[src/rtl/aud_btm_capture.sv]
// AUD branch-trace capture: frames AUD nibble-bus branch addresses into a FIFO.
// Optional AUD_TIMESTAMP_EN adds a free-running counter and an out_ts port.
module aud_btm_capture #(
  parameter int ADDR_W = 32,
  parameter int DEPTH  = 16,
  parameter int TS_W   = 16
) (
  input  logic                     aud_ck,
  input  logic                     rst,
  input  logic [3:0]               aud_data,
  input  logic                     aud_nsync,
  output logic [ADDR_W-1:0]        out_addr,
  output logic [1:0]               out_len,
  output logic                     out_err,
  output logic                     out_valid,
  input  logic                     out_ready,
  output logic [$clog2(DEPTH):0]   fifo_level,
  output logic [15:0]              ovf_cnt,
  input  logic                     ovf_clr
`ifdef AUD_TIMESTAMP_EN
  ,
  output logic [TS_W-1:0]          out_ts
`endif
);

  localparam int NIBS = ADDR_W / 4;
  localparam int PW   = $clog2(DEPTH);
  localparam int LW   = PW + 1;

  if (!(ADDR_W == 32 || ADDR_W == 64) || DEPTH < 2 || DEPTH > 256 ||
      (DEPTH & (DEPTH - 1)) != 0 || TS_W < 1) begin : g_cfg_check
    $error("aud_btm_capture: illegal parameter set");
  end

  typedef enum logic [1:0] {WAIT_SYNC, IDLE, CAPTURE} state_t;

  state_t              state, state_nx;
  logic [3:0]          cmd;
  logic [4:0]          n;
  logic [ADDR_W-1:0]   nib_buf;
  logic [ADDR_W-1:0]   last_addr;
  logic [ADDR_W-1:0]   merged;

  logic                sup;
  logic [4:0]          exp_n;
  logic [1:0]          len_code;
  logic                frame_end;
  logic                push;
  logic                push_err;
  logic [ADDR_W-1:0]   push_addr;

  logic [ADDR_W-1:0]   mem_addr [DEPTH];
  logic [1:0]          mem_len  [DEPTH];
  logic                mem_err  [DEPTH];
  logic [PW-1:0]       wr_ptr, rd_ptr;
  logic [LW-1:0]       level;
  logic                pop, wr_en, drop;

  // FSM
  always_ff @(posedge aud_ck) begin
    if (rst) state <= WAIT_SYNC;
    else     state <= state_nx;
  end

  always_comb begin
    state_nx = state;
    case (state)
      WAIT_SYNC: if (aud_nsync)  state_nx = IDLE;
      IDLE:      if (!aud_nsync) state_nx = CAPTURE;
      CAPTURE:   if (aud_nsync)  state_nx = IDLE;
      default:                   state_nx = WAIT_SYNC;
    endcase
  end

  always_comb begin
    sup      = 1'b0;
    exp_n    = 5'd0;
    len_code = 2'd0;
    case (cmd)
      4'b1000: begin sup = 1'b1; exp_n = 5'd1; len_code = 2'd0; end
      4'b1001: begin sup = 1'b1; exp_n = 5'd2; len_code = 2'd1; end
      4'b1010: begin sup = 1'b1; exp_n = 5'd4; len_code = 2'd2; end
      4'b1011: begin sup = 1'b1; exp_n = 5'd8; len_code = 2'd3; end
      4'b1100: if (ADDR_W == 64) begin sup = 1'b1; exp_n = 5'd16; len_code = 2'd3; end
      default: ;
    endcase
  end

  // Received nibbles overwrite only the low exp_n nibbles of the last address.
  always_comb begin
    merged = last_addr;
    for (int unsigned i = 0; i < NIBS; i++)
      if (i < 32'(exp_n)) merged[4*i +: 4] = nib_buf[4*i +: 4];
  end

  assign frame_end = (state == CAPTURE) && aud_nsync;
  assign push      = frame_end && sup;
  assign push_err  = (n != exp_n);
  assign push_addr = push_err ? last_addr : merged;

  always_ff @(posedge aud_ck) begin
    if (rst) begin
      cmd       <= '0;
      n         <= '0;
      nib_buf   <= '0;
      last_addr <= '0;
    end else begin
      if (state != WAIT_SYNC && aud_nsync) cmd <= aud_data;
      if (state == IDLE && !aud_nsync) begin
        nib_buf[3:0] <= aud_data;
        n            <= 5'd1;
      end else if (state == CAPTURE && !aud_nsync) begin
        for (int unsigned i = 0; i < NIBS; i++)
          if (32'(n) == i) nib_buf[4*i +: 4] <= aud_data;
        if (n != 5'd17) n <= n + 5'd1;
      end
      if (push && !push_err) last_addr <= merged;
    end
  end

  // A full FIFO still accepts a push when the head is popped on the same edge.
  assign pop   = out_valid && out_ready;
  assign wr_en = push && ((level != LW'(DEPTH)) || pop);
  assign drop  = push && !wr_en;

  always_ff @(posedge aud_ck) begin
    if (rst) begin
      wr_ptr  <= '0;
      rd_ptr  <= '0;
      level   <= '0;
      ovf_cnt <= '0;
    end else begin
      if (wr_en) wr_ptr <= wr_ptr + 1'b1;
      if (pop)   rd_ptr <= rd_ptr + 1'b1;
      case ({wr_en, pop})
        2'b10:   level <= level + 1'b1;
        2'b01:   level <= level - 1'b1;
        default: ;
      endcase
      if (ovf_clr)                  ovf_cnt <= drop ? 16'd1 : '0;
      else if (drop && ovf_cnt != '1) ovf_cnt <= ovf_cnt + 16'd1;
    end
  end

  always_ff @(posedge aud_ck) begin
    if (wr_en) begin
      mem_addr[wr_ptr] <= push_addr;
      mem_len[wr_ptr]  <= len_code;
      mem_err[wr_ptr]  <= push_err;
    end
  end

  assign out_valid  = (level != '0);
  assign fifo_level = level;
  assign out_addr   = out_valid ? mem_addr[rd_ptr] : '0;
  assign out_len    = out_valid ? mem_len[rd_ptr]  : '0;
  assign out_err    = out_valid ? mem_err[rd_ptr]  : 1'b0;

`ifdef AUD_TIMESTAMP_EN
  logic [TS_W-1:0] ts_cnt;
  logic [TS_W-1:0] ts_start;
  logic [TS_W-1:0] mem_ts [DEPTH];

  always_ff @(posedge aud_ck) begin
    if (rst) begin
      ts_cnt   <= '0;
      ts_start <= '0;
    end else begin
      ts_cnt <= ts_cnt + 1'b1;
      if (state == IDLE && !aud_nsync) ts_start <= ts_cnt;
    end
  end

  always_ff @(posedge aud_ck) begin
    if (wr_en) mem_ts[wr_ptr] <= ts_start;
  end

  assign out_ts = out_valid ? mem_ts[rd_ptr] : '0;
`endif

endmodule

[config.mk]
export PLATFORM = ihp-sg13g2
export DESIGN_NAME = aud_btm_capture
export DESIGN_NICKNAME = d
export VERILOG_FILES = /design/src/rtl/aud_btm_capture.sv
export SDC_FILE = /design/constraint.sdc
export NUM_CORES = 1
export LEC_CHECK = 0
export BUFFER_PORTS_ARGS = -buffer_cell sg13g2_buf_2
export CAP_MARGIN = 0
export CORE_ASPECT_RATIO = 0.75
export CORE_MARGIN = 30
export CORE_UTILIZATION = 40
export CTS_BUF_LIST = sg13g2_buf_16
export DETAILED_ROUTE_END_ITERATION = 8
export PLACE_DENSITY = 0.67
export SLEW_MARGIN = 20
export SYNTH_ARGS = -nofsm -noshare
export SYNTH_HDL_FRONTEND = slang
export SYNTH_SLANG_ARGS = --single-unit
[constraint.sdc]
create_clock -name aud_ck -period 4.1 [get_ports aud_ck]
set_clock_uncertainty 0.2 [all_clocks]
set_input_delay 0.41 -clock aud_ck [delete_from_list [all_inputs] [get_ports aud_ck]]
set_output_delay 0.41 -clock aud_ck [all_outputs]
set_load 0.01 [all_outputs]
==> results.md, run 1 <==
- Critical path's slowest cell: nand4_1
- Number of cell rows: 87
- Design Area, Final: 0.0674 mm2
- Crit path required time: 4110 ps
- Filler cells: 8165
- Register area share after synthesis: 0.558
- 1st-iter DRT viols: 978
- Pleak: 5250 nW
- Initial core utilization: 0.404
- Slew HR: 0.674
- # diodes: 0
- Later-pin clock latency in the skew report: 340 ps
- CP Class: in -> reg
- CTS tree: done
- Worst hold path class: reg -> reg
- Distinct cells, synth: 38
- Post-DP HPWL: 81700 um
- Maximum vdd drop: 0.0257 V
- Setup TNS Final: 0 ps
- Clock buffer depth: 3
- Hold EP: mem_addr[8][31]$_DFFE_PP_
- Yosys reg bits: 668
- Tot GR Track Use: 0.0696
- Synthesized area: 0.0586 mm2
- H-tree levels: 4
- Tcrit/Tclk final: 0.723
- IO Port Bufs: 65
- Largest cells by area after synthesis: dfrbpq_1 56%, mux4_1 11%, o21ai_1 9.1%
- Worst EP arrival: 2980 ps
- Global-route wire length before repair: 164000 um
- ANT nets after route: 0
- Net Sw Frac: 0.157
- Reg2reg setup slack: 1260 ps
- # Max-Cap Violations: 0
- Least-Margin Pin Slew: 817 ps
- Drt via density: 5.85
- Post-CTS Setup Inserts: 0
- Hold Buf Count CTS: 1
- R2R Path Start: n[0]$_SDFFE_PP0P_
- Synth cell count leaders: 668 x dfrbpq_1, 633 x nand2_1, 586 x o21ai_1
- Ys Warns: 1
- Max-fanout violation count: 1
- Gpl congestion: 0.464
- Clk slew on worst S/H paths: 30 ps
- Core Box Area: 0.145 mm2
- Clk sinks: 668
- Vias in the first global route: 23000
- DIE AREA: 0.197 mm2
- Post-Syn Instances: 2914
- Pin count of the biggest net entering global routing: 17
- Cts bufs inserted: 101
- Sequential share of power: 0.569
- Failing checks: max-fanout violations
- Fmax: 337 MHz
- Ratio of cells with drive above 1 in the final layout: 0.0537
- Hold Path Depth: 2
- DIE WIDTH: 502 um
- P per Cell Area: 232 mW/mm2
- Worst Reg-to-Reg Cells: 9
- Post-Syn Area per Cell: 20.1 um2
- Hold wc startpoint: mem_addr[8][31]$_DFFE_PP_
- Most frequent cell after synthesis: dfrbpq_1
- Hold Violations, Final: 0
- DRC Markers: 0
- Status: finished, violations left
- Area Overhead vs Synth: 15.0%
- Gr ovfl total: 0
- Reg-to-reg endpoint: mem_addr[9][26]$_DFFE_PP_
- Worst-path cell chain: dlygate4sd3_1 -> buf_2 -> nand2b_1 -> or2_1 -> buf_1 -> buf_1 -> buf_1 -> nand4_1 -> buf_1 -> buf_1 -> buf_1 -> nand2_1 -> o21ai_1
- Final Core Density: 0.464
- Crit Path Max Fanout: 8
- N_taps: 0
- DIE HEIGHT: 392 um
- Slew Viols, Final: 0
- Comb pwr share: 0.048
- Switching power: 0.00247 W
- RSZ-0062 raised after global routing: no
- Crit path launch type: input pin
- Critical Path Most Common Cell: buf_1
- P_int: 0.0132 W
- Routed wire per std cell: 28.3 um
- Antenna violations before repair: 0
- Placement Cell Area: 0.0622 mm2
- Routed WL: 107000 um
- I/O pins: 66
- Via Count: 22100
- Initial DRT Pass Iterations: 4
- Final min period: 2960 ps
- Post-cts resize count: 0
- Delay of the slowest cell on the worst path: 450 ps
- Yosys top cell by area: dfrbpq_1
- Root Buffer: buf_16
- Crit end category: flip-flop
- Clock network fraction of total power: 0.383
- Final setup violation count: 0
- Synth top area share: 0.558
- Prevailing post-synth register cell: dfrbpq_1
- Net count, final: 3779
[through the flow]
step / total power (W) / hold WS, ps / cells / setup WS, ps
global route: 0.0160 / 39.3 / 3781 / 924
global placement: 0.00973 / 70.1 / 3666 / 1230
detailed placement: 0.00974 / 75.3 / 3666 / 1140
floorplan: 0.00955 / 61.8 / 3581 / 2260
finish: 0.0157 / 80.9 / 3781 / 1140
CTS: 0.0157 / 23.6 / 3781 / 1040
[worst max-delay path: cells and delay by family]
family / cells / cell delay [ps]
buffers and inverters: 8 / 1620
AOI/OAI and AO/OA: 1 / 50
and+or+nand+nor: 4 / 890
[layer usage]
layer / routed length (um) / track usage / up-vias
Metal5: 72 / 0.000138 / -
Metal4: 1340 / 0.000189 / 4
Metal3: 52200 / 0.126 / 231
Metal2: 53300 / 0.154 / 10100
Metal1: - / - / 11800
[worst max-delay path by stage]
stage | from | to | slack (ps) | depth (start not counted)
after CTS | flip-flop | out_len[0] | 1040 | 7
after floorplan | flip-flop | out_addr[14] | 2260 | 6
after global placement | aud_nsync | mem_addr[15][29]$_DFFE_PP_ | 1230 | 9
after global routing | flip-flop | out_len[0] | 920 | 7
final | out_ready | mem_addr[9][11]$_DFFE_PP_ | 1140 | 13
after detailed placement | aud_nsync | mem_addr[14][10]$_DFFE_PP_ | 1140 | 11
[sequential cells by signal, indices dropped and copies added, names as in the netlist, named ones only]
signal      count
mem_addr      512
last_addr      32
mem_len        32
nib_buf        32
mem_err        16
ovf_cnt        16
fifo_level      5
n               5
cmd             4
rd_ptr          4
wr_ptr          4
state           2
[layout by cell type, fill, tap and decap left out, types with 6 or more instances in the layout]
cell type / count
or3_1: 7
xnor2_1: 6
a21oi_1: 107
mux4_1: 162
nor4_1: 6
nor2_1: 56
or2_1: 6
nand3b_1: 13
buf_2: 77
and4_1: 6
tiehi: 668
nor3_1: 13
nand4_1: 24
dfrbpq_1: 668
mux2_1: 54
o21ai_1: 586
nand3_1: 35
and2_1: 41
nand2_1: 633
nor2b_1: 52
buf_16: 113
nand2b_1: 14
inv_1: 47
buf_1: 350
xor2_1: 7
[cell type report]
type                            count  area, um2  area share
Sequential cell                   668      32700       0.486
Multi-Input combinational cell   1856      21200       0.314
Timing Repair Buffer              428       3260      0.0483
Clock buffer                      113       5130      0.0760
Clock inverter                      1       10.9    0.000162
Inverter                           47        256     0.00380
Tie cell                          668       4850      0.0719
[power groups by stage]
| stage | logic [W] | clock network [W] | registers (W) |
|---|---|---|---|
| 6_report | 0.000750 | 0.00601 | 0.00891 |
| 5_1_grt | 0.000827 | 0.00629 | 0.00891 |
| 4_1_cts | 0.000757 | 0.00605 | 0.00891 |
| 3_5_place_dp | 0.000754 | 0 | 0.00898 |
| 3_3_place_gp | 0.000751 | 0 | 0.00898 |
| 2_1_floorplan | 0.000595 | 0 | 0.00896 |
[logic make-up (layout without fill, tap and decap cells)]
logic type | count (synthesis) | count (layout) | share of synthesized area
flip-flops | 668 | 668 | 0.558
other | 1 | 668 | 0.000124
multiplexers | 220 | 220 | 0.123
AO/OA/AOI/OAI | 703 | 703 | 0.109
AND/OR/NAND/NOR | 920 | 920 | 0.125
buffers and inverters | 389 | 589 | 0.0802
XOR/XNOR | 13 | 13 | 0.00322
(Power assumes the default switching activity.)
==> run 2, diff against run 1 <==
--- a/config.mk
+++ b/config.mk
@@ -5,6 +5,7 @@
 export SDC_FILE = /design/constraint.sdc
 export NUM_CORES = 1
 export LEC_CHECK = 0
+export ABC_AREA = 1
 export BUFFER_PORTS_ARGS = -buffer_cell sg13g2_buf_2
 export CAP_MARGIN = 0
 export CORE_ASPECT_RATIO = 0.75
@@ -12,7 +13,7 @@
 export CORE_UTILIZATION = 40
 export CTS_BUF_LIST = sg13g2_buf_16
 export DETAILED_ROUTE_END_ITERATION = 8
-export PLACE_DENSITY = 0.67
+export PLACE_DENSITY = 0.69
 export SLEW_MARGIN = 20
 export SYNTH_ARGS = -nofsm -noshare
 export SYNTH_HDL_FRONTEND = slang
==> constraint.sdc (replaced) <==
create_clock -name aud_ck -period 2.4 [get_ports aud_ck]
set_clock_uncertainty 0.2 [all_clocks]
set_input_delay 0.24 -clock aud_ck [delete_from_list [all_inputs] [get_ports aud_ck]]
set_output_delay 0.24 -clock aud_ck [all_outputs]
set_load 0.01 [all_outputs]
==> run 2 against run 1 <==
The flow still finishes with violations (max-fanout violations); cell area rose by 5.8%; synthesized cell count up 31%; core utilization is 1.7 points higher; die area grew 1.6%; register-to-register slack got worse by 1100 ps; cell count rose by 29%; via count increased by 26%; global-route usage grew 1.1 points; non-clock buffer count increased by 214; worst hold slack hardly changed; worst setup slack got worse by 940 ps; count of clock-buffer cells in the layout is the same; largest power group unchanged.
==> results.md, run 2 <==
- Status: finished, violations left
- Failing checks: max-fanout violations
- Most common cell after layout, fill and taps aside: o21ai_1
- Simple-Gate Fraction of Synth Area: 0.122
- Post-Syn Instances: 3817
- Ys Warns: 1
- Min Hold Slack: 81.0 ps
- Setup TNS Final: 0 ps
- ANT nets after route: 0
- Register area share after synthesis: 0.548
- Critical path startpoint: aud_nsync
- Initial DRT Pass Iterations: 5
- Area Overhead vs Synth: 19.5%
- RSZ-0062 raised after global routing: no
- Later-pin clock latency in the skew report: 350 ps
- Synth cell count leaders: 902 x o21ai_1, 668 x dfrbpq_1, 589 x nand2_1
- Worst EP arrival: 2210 ps
- DIE WIDTH: 506 um
- CTS tree: done
- Clk slew on worst S/H paths: 30 ps
- Post-DP HPWL: 94500 um
- Crit path required time: 2410 ps
- Worst hold path class: reg -> reg
- Metal3 routed WL: 59000 um
- Hold wc startpoint: state[1]$_SDFFE_PP0P_
- Routed wire per std cell: 25.9 um
- Vias in the first global route: 27900
- Maximum vdd drop: 0.0111 V
- H-tree levels: 4
- Final Core Density: 0.481
- Metal2 WL: 62500 um
- # Max-Cap Violations: 0
- Antenna violations before repair: 0
- Crit end category: flip-flop
- Gpl congestion: 0.464
- Distinct cells, synth: 33
- Global-route wire length before repair: 193000 um
- Tcrit/Tclk final: 0.917
- Yosys top cell by area: dfrbpq_1
- Clock buffer depth: 3
- CP Class: in -> reg
- Core Box Area: 0.148 mm2
- Largest family of logic cells by synthesized area: compound AO/OA/AOI/OAI gates
- N_taps: 0
- Least-Margin Pin Slew: 487 ps
- Largest cells by area after synthesis: dfrbpq_1 55%, o21ai_1 14%, nand2_1 7.2%
- Metal4 WL: 4290 um
- Compound-Gate Fraction of Synth Area: 0.229
- Reg2reg setup slack: 210 ps
- Number of cell rows: 88
- Most frequent cell after synthesis: o21ai_1
- Most frequent cells in the layout: 902 x o21ai_1, 668 x tiehi, 665 x dfrbpq_1
- 1st-iter DRT viols: 1494
- Clk sinks: 668
- Fmax: 454 MHz
- Biggest register: mem_addr
- Number of placed cells counting well taps: 4736
- Fraction of synthesized cell area in xor and xnor cells: 0.00170
- Routed WL: 126000 um
- Non-Filler Instances: 4860
- Final setup violation count: 0
- Ratio of cells with drive above 1 in the final layout: 0.0837
- Pin count of the biggest net entering global routing: 17
- Max-fanout violation count: 1
- Largest register FFs: 512
- R2R Path Start: ovf_cnt[1]$_SDFFE_PP0P_
- Initial core utilization: 0.403
- DIE AREA: 0.200 mm2
- Crit path launch type: input pin
- Crit Path Max Fanout: 8
- Via Count: 27900
- Synthesized area: 0.0597 mm2
- DRC Markers: 0
- Drt via density: 5.74
- Gr ovfl total: 0
- I/O pins: 66
- Final min period: 2200 ps
- Yosys reg bits: 668
- Net count, final: 4858
- Slew Viols, Final: 0
- DIE HEIGHT: 395 um
- Cts bufs inserted: 101
- Hold Violations, Final: 0
- Slew HR: 0.806
- Prevailing post-synth register cell: dfrbpq_1
- Tot GR Track Use: 0.0806
- Root Buffer: buf_16
- Synth top area share: 0.548
- # diodes: 0
- P per Cell Area: 411 mW/mm2
- Pleak: 5160 nW
- Post-synthesis mux area share: 0
- IO Port Bufs: 65
- Post-Syn Area per Cell: 15.6 um2
## run 2: cell count changes in the layout (fill, tap and decap cells not counted), moves of 66 or more
cell	change
o21ai_1	+316
nor2_1	+66
buf_2	+122
nand3_1	+107
mux4_1	-162
a21oi_1	+359
a21o_1	+83
inv_1	+308
## run 2: routing by layer
metal | share of wire | track usage
Metal5 | 0.0020 | 0.000336
Metal4 | 0.034 | 0.000856
Metal2 | 0.50 | 0.187
Metal3 | 0.47 | 0.138
## run 2: where the power goes
part,internal (W),switching [W]
logic,0.00127,0.00247
clock network,0.00683,0.00345
registers,0.0152,0.0000838
## run 2: what timing repair did
action                     4_1_cts  5_1_grt
hold endpoints to repair        19        0
setup buffers                    0        3
setup endpoints to repair       20       60
hold buffers                     7        0
resized for setup               15       62
pin swaps                        0        2
cloned                           0        0
## run 2: metrics by stage
| step | worst slack, ps | cell area (um2) | power [W] |
|---|---|---|---|
| floorplan | 652 | 64500 | 0.0178 |
| global route | 4.62 | 71300 | 0.0303 |
| detailed placement | 148 | 65900 | 0.0191 |
| global placement | 243 | 65900 | 0.0191 |
| finish | 199 | 71300 | 0.0294 |
| CTS | 3.05 | 71200 | 0.0294 |
## run 2: logic make-up after synthesis
family | after synthesis
other | 1
XOR/XNOR | 7
AO/OA/AOI/OAI | 1468
AND/OR/NAND/NOR | 930
buffers and inverters | 743
flip-flops | 668
## run 2: area by class of cell
cell class | instances | area (um2)
clock inverters | 1 | 10.9
multi-input cells | 2405 | 21100
flip-flops and latches | 668 | 32700
inverters | 363 | 2000
clock buffers | 113 | 5130
tie cells | 668 | 4850
repair buffers | 642 | 5520
fillers | 8654 | 76800
## run 2: worst paths after layout
check,end,cells after the start
setup / recovery,mem_addr[1][31]$_DFFE_PP_,13
hold / removal,state[0]$_SDFFE_PP0P_,1
setup reg to reg,ovf_cnt[4]$_SDFFE_PP0P_,12
hold reg to reg,state[0]$_SDFFE_PP0P_,1
## run 2: critical path, stage by stage
cell,delay (ps)
dlygate4sd3_1,360
buf_2,100
inv_1,50
nor4_2,190
nand2_2,190
inv_2,70
nand2_1,80
nor2_2,100
nand2_1,190
buf_4,170
buf_1,150
buf_2,180
o21ai_1,120
==> run 3, diff against run 2 <==
--- a/config.mk
+++ b/config.mk
@@ -13,6 +13,7 @@
 export CORE_UTILIZATION = 40
 export CTS_BUF_LIST = sg13g2_buf_16
 export DETAILED_ROUTE_END_ITERATION = 8
+export GPL_TIMING_DRIVEN = 0
 export PLACE_DENSITY = 0.69
 export SLEW_MARGIN = 20
 export SYNTH_ARGS = -nofsm -noshare
==> run 3 against run 2 <==
Cell count increased by 3.2%; via count increased by 17%; the run still ends with max-fanout violations unresolved; worst hold slack improved by 6.4 ps; sequential share of layout area decreased by 2.2 points; fmax decreased by 7.3%; clock power about the same; sequential power about the same; largest cell class unchanged; routed wire length increased by 61%.
==> results.md, run 3 (synthesis results as in run 2) <==
- Ratio of cells with drive above 1 in the final layout: 0.138
- Failing checks: max-fanout violations
- Vias in the first global route: 30700
- Pleak: 5040 nW
- DIE AREA: 0.200 mm2
- H-tree levels: 4
- Final min period: 2380 ps
- ANT nets after route: 0
- Fmax: 421 MHz
- Worst-path cell chain: inv_2 -> nor2_2 -> buf_8 -> inv_4 -> nor2_2 -> inv_4 -> a221oi_1 -> nor2_2 -> nand2_2 -> buf_8 -> buf_8 -> buf_4 -> buf_2 -> nand2_1 -> o21ai_1 -> buf_4 -> buf_8 -> buf_2 -> a21oi_1
- Maximum vdd drop: 0.0107 V
- Global-route wire length before repair: 275000 um
- Critical Path Most Common Cell: buf_8
- Clk slew on worst S/H paths: 30 ps
- IO Port Bufs: 60
- Design Area, Final: 0.0750 mm2
- Initial core utilization: 0.403
- CTS tree: done
- Area Overhead vs Synth: 25.6%
- Slew HR: 0.814
- Number of placed cells counting well taps: 4843
- Critical path's slowest cell: buf_4
- Most common cell after layout, fill and taps aside: o21ai_1
- Via Count: 32500
- Crit path required time: 2420 ps
- DIE WIDTH: 506 um
- Placement Cell Area: 0.0672 mm2
- Final setup violation count: 0
- DRC Markers: 0
- Routed wire per std cell: 40.4 um
- Initial DRT Pass Iterations: 5
- Antenna violations before repair: 0
- Crit path launch type: flip-flop
- Top delay family on crit path: buffers and inverters
- # Max-Cap Violations: 0
- # diodes: 0
- N_taps: 0
- Number of cell rows: 88
- I/O pins: 66
- P per Cell Area: 412 mW/mm2
- Later-pin clock latency in the skew report: 350 ps
- Non-Filler Instances: 5014
- Core Box Area: 0.148 mm2
- Gpl congestion: 0.538
- Max-fanout violation count: 1
- Most frequent cells in the layout: 902 x o21ai_1, 668 x tiehi, 665 x dfrbpq_1
- Drt via density: 6.49
- CP Class: reg -> reg
- Metal2 WL: 76800 um
- Tcrit/Tclk final: 0.990
- Post-DP HPWL: 158000 um
- 1st-iter DRT viols: 3168
- Hold Violations, Final: 0
- Buf/Inv on CP: 11
- Net count, final: 5012
- Pin count of the biggest net entering global routing: 17
- Delay of the slowest cell on the worst path: 210 ps
- Status: finished, violations left
- Biggest register: mem_addr
- Crit end category: flip-flop
- Gr ovfl total: 0
- DIE HEIGHT: 395 um
- Clk sinks: 668
- Metal4 WL: 20000 um
- Worst hold path class: reg -> reg
- Root Buffer: buf_16
- Largest register FFs: 512
- Clock buffer depth: 3
- Metal3 routed WL: 98400 um
- Routed WL: 203000 um
- Least-Margin Pin Slew: 467 ps
- Worst EP arrival: 2400 ps
- Crit Path Max Fanout: 8
- Final Power: 0.0309 W
- Tot GR Track Use: 0.127
- Cts bufs inserted: 101
- Min Hold Slack: 87.4 ps
- Slew Viols, Final: 0
[run 3: cell type report]
cell class,count,area [um2]
fillers,8350,73200
tie cells,668,4850
flip-flops and latches,668,32700
plain buffers,376,4210
inverters,363,2000
clock inverters,1,10.9
repair buffers,420,4830
multi-input cells,2405,21200
clock buffers,113,5130
[run 3: repair_timing]
| item | 4_1_cts | 5_1_grt |
|---|---|---|
| setup buffers | 26 | 26 |
| hold buffers | 9 | 0 |
| pin swaps | 27 | 32 |
| hold endpoints to repair | 16 | 0 |
| gates resized for setup | 359 | 116 |
| setup endpoints to repair | 591 | 375 |
[run 3: per-layer routing]
| metal | vias up | global-route usage | part of all wire |
|---|---|---|---|
| Metal5 | - | 0.0124 | 0.037 |
| Metal4 | 401 | 0.0166 | 0.099 |
| Metal3 | 2228 | 0.230 | 0.49 |
| Metal2 | 15000 | 0.252 | 0.38 |
| Metal1 | 14900 | - | - |
[run 3: tightest hold or removal path: cells and delay by family, from the launching register on]
| family | cells | cell delay [ps] |
|---|---|---|
| AO/OA/AOI/OAI | 1 | 40 |
| flip-flops | 1 | 170 |
| AND/OR/NAND/NOR | 1 | 40 |
[run 3: power breakdown]
| part | internal (W) | total (W) | switching (W) |
|---|---|---|---|
| Clock | 0.00683 | 0.0105 | 0.00363 |
| Combinational | 0.00180 | 0.00516 | 0.00336 |
| Sequential | 0.0152 | 0.0153 | 0.0000629 |
[run 3: worst paths after layout]
| kind | end | slack [ps] | startpoint | depth (start not counted) |
|---|---|---|---|---|
| max reg2reg | mem_addr[11][22]$_DFFE_PP_ | 20 | cmd[3]$_SDFFE_PP0P_ | 19 |
| min | mem_addr[9][2]$_DFFE_PP_ | 90 | mem_addr[9][2]$_DFFE_PP_ | 2 |
| min reg2reg | mem_addr[9][2]$_DFFE_PP_ | 90 | mem_addr[9][2]$_DFFE_PP_ | 2 |
| max | mem_addr[11][22]$_DFFE_PP_ | 20 | cmd[3]$_SDFFE_PP0P_ | 19 |
[run 3: metrics by stage]
| stage | util | setup WS, ps | TNS (ps) |
|---|---|---|---|
| finish | 0.506 | 24.9 | 0 |
| global placement | 0.439 | -248 | -1130 |
| floorplan | - | 652 | 0 |
| CTS | 0.500 | -17.6 | -67.7 |
| global route | 0.506 | -28.7 | -154 |
| detailed placement | 0.454 | -866 | -263990 |
